File: config.mk
export PLATFORM = asap7
export DESIGN_NAME = ex2_mac_seq
export DESIGN_NICKNAME = d
export VERILOG_FILES = /design/src/rtl/ex2_pkg.sv /design/src/rtl/ex2_mac_dp.sv /design/src/rtl/ex2_mac_seq.sv
export SDC_FILE = /design/constraint.sdc
export NUM_CORES = 2
export LEC_CHECK = 0
export BUFFER_PORTS_ARGS = -buffer_cell BUFx2_ASAP7_75t_R
export CAP_MARGIN = 0
export CORE_ASPECT_RATIO = 1.1
export CORE_MARGIN = 1
export CORE_UTILIZATION = 35
export CORNER = TC
export CTS_BUF_LIST = BUFx4_ASAP7_75t_R
export CTS_CLUSTER_DIAMETER = 25
export CTS_CLUSTER_SIZE = 8
export DETAILED_ROUTE_END_ITERATION = 10
export HOLD_SLACK_MARGIN = 15.0
export PLACE_DENSITY = 0.49
export SETUP_SLACK_MARGIN = 30.0
export SLEW_MARGIN = 5
export SYNTH_ARGS = -nofsm -noshare
export SYNTH_HDL_FRONTEND = slang
export SYNTH_SLANG_ARGS = --single-unit
File: constraint.sdc
# times in ps, capacitances in fF
create_clock -name clk -period 1650 [get_ports clk]
set_input_delay 330 -clock clk [delete_from_list [all_inputs] [get_ports clk]]
set_output_delay 330 -clock clk [all_outputs]
set_load 2 [all_outputs]
File: src/rtl/ex2_pkg.sv
// Shared types and helpers for the ex2 serial MAC engine.
// Holds the element-state enum, accumulator sizing and result saturation.
package ex2_pkg;

  typedef enum logic [1:0] {
    IDLE,
    GET_A,
    GET_B,
    GET_C
  } state_e;

  localparam int MAXW  = 64;
  localparam int MAXAW = 2 * MAXW + 17;

  // K products of two W-bit words plus c never exceed this width.
  function automatic int acc_width(input int w, input int k);
    return 2 * w + $clog2(k) + 1;
  endfunction

  // Returns {ovf, result}; result sits in the low w bits of the low MAXW.
  function automatic logic [MAXW:0] sat_trunc(
    input logic [MAXAW-1:0] fin,
    input int               w,
    input logic             sat
  );
    logic [MAXAW-1:0] mask;
    logic [MAXAW-1:0] res;
    logic             ovf;
    mask = (MAXAW'(1) << w) - MAXAW'(1);
    ovf  = (fin & ~mask) != '0;
    res  = (sat && ovf) ? mask : (fin & mask);
    return {ovf, res[MAXW-1:0]};
  endfunction

endpackage

File: src/rtl/ex2_mac_dp.sv
// Datapath: operand-a register, full-width multiplier and accumulator.
// Ports: clear/load_a/mac/fin controls, din word in, final_o = acc + din.
module ex2_mac_dp
  import ex2_pkg::*;
#(
  parameter int W  = 32,
  parameter int AW = 65
) (
  input  logic          clk,
  input  logic          rst,
  input  logic          clear,
  input  logic          load_a,
  input  logic          mac,
  input  logic          fin,
  input  logic [W-1:0]  din,
  output logic [AW-1:0] final_o
);

  logic [W-1:0]   op_a_q, op_a_d;
  logic [AW-1:0]  acc_q, acc_d;
  logic [2*W-1:0] prod;

  always_comb begin
    prod    = {{W{1'b0}}, op_a_q} * {{W{1'b0}}, din};
    final_o = acc_q + AW'(din);
    op_a_d  = op_a_q;
    acc_d   = acc_q;
    if (load_a) op_a_d = din;
    if (mac)    acc_d  = acc_q + AW'(prod);
    // c consumes the sum this edge, so the next sequence starts clean
    if (clear || fin) acc_d = '0;
  end

  always_ff @(posedge clk or posedge rst) begin
    if (rst) begin
      op_a_q <= '0;
      acc_q  <= '0;
    end else begin
      op_a_q <= op_a_d;
      acc_q  <= acc_d;
    end
  end

endmodule

File: src/rtl/ex2_mac_seq.sv
// Serial MAC sequencer: a1,b1..aK,bK,c -> sum(ai*bi)+c with valido pulse.
// Ports: clk, rst, validi, data_in -> valido, data_out, ovf, seq_err, busy.
module ex2_mac_seq
  import ex2_pkg::*;
#(
  parameter int W   = 32,
  parameter int K   = 1,
  parameter int SAT = 0
) (
  input  logic         clk,
  input  logic         rst,
  input  logic         validi,
  input  logic [W-1:0] data_in,
  output logic         valido,
  output logic [W-1:0] data_out,
  output logic         ovf,
  output logic         seq_err,
  output logic         busy
);

  localparam int L  = 2 * K + 1;
  localparam int IW = $clog2(L);
  localparam int AW = acc_width(W, K);
  localparam logic [IW-1:0] LAST = IW'(2 * K);

  logic [IW-1:0] idx_q, idx_d;
  logic          valido_q, valido_d;
  logic [W-1:0]  data_out_q, data_out_d;
  logic          ovf_q, ovf_d;
  logic          seq_err_q, seq_err_d;
  logic          busy_q, busy_d;

  logic          clear, load_a, mac, fin;
  logic [AW-1:0] final_w;
  logic [MAXW:0] st;
  state_e        state;

  ex2_mac_dp #(
    .W (W),
    .AW(AW)
  ) u_dp (
    .clk    (clk),
    .rst    (rst),
    .clear  (clear),
    .load_a (load_a),
    .mac    (mac),
    .fin    (fin),
    .din    (data_in),
    .final_o(final_w)
  );

  always_comb begin
    state = GET_A;
    unique case (1'b1)
      idx_q == '0:   state = IDLE;
      idx_q == LAST: state = GET_C;
      idx_q[0]:      state = GET_B;
      default:       state = GET_A;
    endcase
  end

  always_comb begin
    st         = sat_trunc(MAXAW'(final_w), W, SAT != 0);
    clear      = 1'b0;
    load_a     = 1'b0;
    mac        = 1'b0;
    fin        = 1'b0;
    idx_d      = idx_q;
    valido_d   = 1'b0;
    seq_err_d  = 1'b0;
    data_out_d = data_out_q;
    ovf_d      = ovf_q;
    if (!validi) begin
      // a gap mid-sequence aborts it; results stay as they were
      if (state != IDLE) begin
        clear     = 1'b1;
        idx_d     = '0;
        seq_err_d = 1'b1;
      end
    end else begin
      unique case (state)
        IDLE, GET_A: begin
          load_a = 1'b1;
          idx_d  = idx_q + IW'(1);
        end
        GET_B: begin
          mac   = 1'b1;
          idx_d = idx_q + IW'(1);
        end
        GET_C: begin
          fin        = 1'b1;
          idx_d      = '0;
          valido_d   = 1'b1;
          data_out_d = st[W-1:0];
          ovf_d      = st[MAXW];
        end
      endcase
    end
    busy_d = idx_d != '0;
  end

  if (W < MAXW) begin : g_pad
    logic unused_hi;
    assign unused_hi = ^st[MAXW-1:W];
  end

  always_ff @(posedge clk or posedge rst) begin
    if (rst) begin
      idx_q      <= '0;
      valido_q   <= 1'b0;
      data_out_q <= '0;
      ovf_q      <= 1'b0;
      seq_err_q  <= 1'b0;
      busy_q     <= 1'b0;
    end else begin
      idx_q      <= idx_d;
      valido_q   <= valido_d;
      data_out_q <= data_out_d;
      ovf_q      <= ovf_d;
      seq_err_q  <= seq_err_d;
      busy_q     <= busy_d;
    end
  end

  assign valido   = valido_q;
  assign data_out = data_out_q;
  assign ovf      = ovf_q;
  assign seq_err  = seq_err_q;
  assign busy     = busy_q;

endmodule
Yosys cells after proc, flatten, opt, wreduce, memory -nomap -nowiden
Index checks and enable logic that the tools add are counted.
{"block": "classes", "n_reduce_logical": 10, "n_addsub": 3, "multipliers": 1, "muxes": 14, "n_eq_ne": 4}
{"op": "$reduce_bool A145 Y1", "n": 1}
{"op": "$mux W65", "n": 2}
{"op": "$add A65 B32 Y65", "n": 1}
{"op": "$add A65 B64 Y65", "n": 1}
{"op": "$mul A32 B32 Y64", "n": 1}
{"op": "$mux W1", "n": 8}
{"op": "$eq A2 B2 Y1 const B", "n": 3}
{"op": "$pmux W2 S3", "n": 1}
{"op": "$reduce_bool A2 Y1", "n": 3}
{"op": "$logic_not A2 Y1", "n": 2}
{"op": "$mux W2", "n": 2}
{"op": "$pmux W2 S2", "n": 1}
{"op": "$reduce_or A3 Y1", "n": 1}
{"op": "$add A2 B1 Y2 const B", "n": 1}
{"op": "$eq A2 B1 Y1 const B", "n": 1}
{"op": "$reduce_and A2 Y1", "n": 1}
{"op": "$reduce_or A2 Y1", "n": 1}
{"op": "$logic_or A1 B1 Y1", "n": 1}
{"block": "totals", "register_bits": 135}

Depth between registers and ports, before layout
{"block": "logic_depth", "ltp_word": 7, "depth_mapped": 36, "mapped_depth_nobuf": 32}

By module
From an unflattened synthesis, not the netlist that was laid out.
{"block": "unflattened", "cells_unflattened": 5407, "hier_area_um2": 589.149}
{"module": "ex2_mac_dp", "area_per_inst_um2": 564.654, "instances": 1, "cells_each": 5241}
{"module": "ex2_mac_seq", "area_per_inst_um2": 24.494, "instances": 1, "cells_each": 166}

Least setup slack after synthesis
OpenSTA, ideal clock, no wires.
{"block": "synth_timing", "kind": "input -> register", "startpoint": "in data_in[6]", "endpoint": "reg u_dp.acc_q[64]", "slack_ps": 247.4, "setup_ps": 27.4, "path_buffers": 3, "stages": 30, "arrival_time_ps": 1375.2, "cell_sequence": "BUFx3 -> BUFx2 -> BUFx2 -> AND2x2 -> FAx1 -> FAx1 -> FAx1 -> INVx1 -> FAx1 -> INVx1 -> FAx1 -> INVx1 -> FAx1 -> INVx1 -> FAx1 -> MAJx2 -> MAJx2 -> OA21x2 -> OA31x2 -> OA21x2 -> OA21x2 -> OA21x2 -> OAI21x1 -> AOI21x1 -> OA21x2 -> OAI21x1 -> AO221x1 -> AO31x2 -> XNOR2x2 -> OAI22x1"}
{"block": "synth_between", "elab_chain_cells": 4}
{"item": "start: declaration", "line": "ex2_mac_seq.sv:13", "source": "input logic [W-1:0] data_in,"}
{"item": "$mul A32 B32 Y64", "line": "ex2_mac_dp.sv:24", "source": "prod = {{W{1'b0}}, op_a_q} * {{W{1'b0}}, din};"}
{"item": "$add A65 B64 Y65", "line": "ex2_mac_dp.sv:29", "source": "if (mac) acc_d = acc_q + AW'(prod);"}
{"item": "$mux W65", "line": "ex2_mac_dp.sv:29"}
{"item": "$mux W65", "line": "ex2_mac_dp.sv:31", "source": "if (clear || fin) acc_d = '0;"}
{"item": "end signal: assignment", "line": "ex2_mac_dp.sv:37", "source": "acc_q <= '0;"}
{"item": "end signal: assignment", "line": "ex2_mac_dp.sv:40", "source": "acc_q <= acc_d;"}
{"item": "end: declaration", "line": "ex2_mac_dp.sv:20", "source": "logic [AW-1:0] acc_q, acc_d;"}
Every way passes these cells. The select of a mux whose other input is x is not followed.
A chain may end at the register's enable or synchronous reset.

Final worst setup path
{"block": "layout_timing", "startpoint": "in data_in[3]", "endpoint": "reg u_dp.acc_q[64]"}
The elaborated chain is that of the path after synthesis.

==> metrics <==
Worst Hold Class flip-flop to flip-flop; H-tree depth 4; Port Buf Inserts 70; Worst EP arrival 1498 ps; crit path kind primary input to flip-flop; commonest non-fill, non-tap cell in the layout INVx1; Site Rows 159; largest net degree at the start of global routing 80; post-synthesis cell area 592 sq um; maximum clock rate 0.698 GHz; Synth Register Bits 135; slowest stage delay, CP 132 ps; Slew headroom 0.158; skew final 8.44 ps; via-per-instance ratio 6.96; hold worst-path end data_out[7]$_DFFE_PP0P_; Cells after Synth 5,452; chip height 45.1 um; DRT iter0 DRCs 868; Clk pin slew, worst setup/hold paths 30 ps; first-pass GRT wire length 23,900 um; Syn Area/Cell 0.109 sq um; vias in the first global route 40,300; worst-skew pair later-pin latency 91 ps; max-cap viol count 0; Num CTS Buffers 17; Most Frequent Cell on Critical Path FAx1; total core area 1680 sq um; WP data required 1715 ps; clock buffer depth 2; per-cell routed wire length 2.66 um; final setup fails 0; drt pass-1 iters 6; Tcrit/Tclk final 0.868; worst slew pin tran 269 ps; status finished clean; DIE AREA 1860 sq um; R2R cell count 31; Seq/Total Area, Yosys 0.0864; CP max-delay cell FAx1; Reg-to-Reg End u_dp.acc_q[64]$_DFFE_PP0P_; I/O pins 71; GP Congestion 0.600; CTS tree built; worst hold slack 57.2 ps; Post-CTS Setup Inserts 0; Max Slew Vio Count 0; Residual DRC 0; Tmin final 1433 ps; antenna cell count 0; die width 41.2 um; Yosys warning total 1; gr usage total 0.104; Hold Buf Count CTS 0; most frequent cells in the layout 1,632 x INVx1, 1,026 x AND2x2, 942 x FAx1; Setup crit start kind primary input; share of post-route cells with drive strength above 1 0.344; Starting Density 0.352; Setup TNS Final 0 ps; synth unique cells 44; RSZ-0062 raised after global routing no; via count 41,000; R2R setup slack 373 ps; Crit Path Max Fanout 21; clock root cell BUFx4; Area Growth Syn to Fin 2.28%; WL final 15,600 um; PostCTS Resize Cnt 0; DP Wirelength 12,600 um; nets 6,448; Hold Startpoint data_out[7]$_DFFE_PP0P_; hold path cells 1; DRT antenna net count 0; Critical Path End Type flip-flop; worst reg2reg startpoint u_dp.op_a_q[30]$_DFFE_PP0P_; Clock Sink Count 135; GR Overflow Total 0; number of hold violations in the final report 0
## metrics by stage
stage                     instance area [sq um]   util  cells  setup slack [ps]
after floorplan                             598      -   5586               247
after global placement                      601  0.358   5850               139
after detailed placement                    601  0.358   5850               134
after global routing                        606  0.360   5882               182
final                                       606  0.360   5882               217
after CTS                                   606  0.360   5882               231
## critical path: cells and delay by family
family	cells	cell delay, ps
adder cells (fa/ha/maj)	7	493
AO/OA/AOI/OAI	13	388
buffers and inverters	5	147
XOR/XNOR	2	84
AND/OR/NAND/NOR	2	39
## synth_stat cells (all sizes together)
cell       number  area share
OAI22          33      0.0081
OR5             6      0.0012
AO32           39      0.0077
NAND2         187       0.028
AO21          127       0.019
AOI21          28      0.0055
OA21          111       0.019
AO221          16      0.0039
OR4            16      0.0028
INV          1638        0.12
OAI21          30      0.0059
NOR3            5      0.0014
AND4           13      0.0023
OR3            51      0.0075
AO22            5      0.0011
NOR2          105       0.016
OA221           1     0.00039
AO211           2     0.00079
AOI211          6      0.0018
OA31            2     0.00074
BUF           273       0.034
MAJ            82       0.018
OA33            1     0.00025
XOR2          146       0.040
NAND3           5      0.0014
DFFASRHQN     135       0.086
AND3           73       0.011
AND5            2     0.00039
OA211          53       0.010
AO31            1     0.00039
AND2         1026        0.15
OR2            79       0.012
AOI22           3     0.00074
TIEHI           1    0.000074
FA            942        0.32
XNOR2         204       0.055
AO222           1     0.00030
OA22            4     0.00098
## kinds of logic (layout without fill, tap and decap cells)
| group | after synthesis | count (layout) | share of synthesized area |
|---|---|---|---|
| AO/OA/AOI/OAI | 463 | 463 | 0.0870 |
| adder cells (fa/ha/maj) | 1024 | 1024 | 0.343 |
| AND/OR/NAND/NOR | 1568 | 1568 | 0.234 |
| flip-flops | 135 | 135 | 0.0864 |
| buffers and inverters | 1911 | 1809 | 0.155 |
| other | 1 | 135 | 0.0000739 |
| XOR/XNOR | 350 | 350 | 0.0948 |
## final cells by class
type | instances | area, sq um
Fill cell | 8916 | 1070
Multi-Input combinational cell | 3405 | 449
Inverter | 1638 | 71.8
Sequential cell | 135 | 51.2
Tap cell | 398 | 11.6
Timing Repair Buffer | 139 | 11.4
Tie cell | 135 | 5.90
Clock inverter | 15 | 2.90
Clock buffer | 17 | 1.74
## how the worst max path moves through the flow
stage	startpoint	to	slack, ps	depth (start not counted)
6_report	data_in[3]	u_dp.acc_q[64]$_DFFE_PP0P_	217	29
3_5_place_dp	data_in[3]	u_dp.acc_q[64]$_DFFE_PP0P_	134	29
5_1_grt	data_in[3]	u_dp.acc_q[64]$_DFFE_PP0P_	182	29
4_1_cts	data_in[3]	u_dp.acc_q[64]$_DFFE_PP0P_	231	29
2_1_floorplan	data_in[6]	u_dp.acc_q[64]$_DFFE_PP0P_	247	30
3_3_place_gp	data_in[1]	u_dp.acc_q[64]$_DFFE_PP0P_	139	30
## sequential cells by signal, summed over array words and instances, names as in the netlist
signal	flops
seq_err	1
ovf	1
idx_q	2
u_dp.op_a_q	32
busy	1
valido	1
data_out	32
u_dp.acc_q	65
## routing by layer
metal	track usage	share of wire	wire length (um)
M6	0	0	0
M3	0.235	0.55	8560
M4	0.0145	0.069	1080
M2	0.236	0.36	5660
M5	0.0149	0.020	308
M7	0.000502	0.00070	11
Power is not shown: default switching activity piles up to over one toggle a cycle in this logic, so the estimate is an artifact.
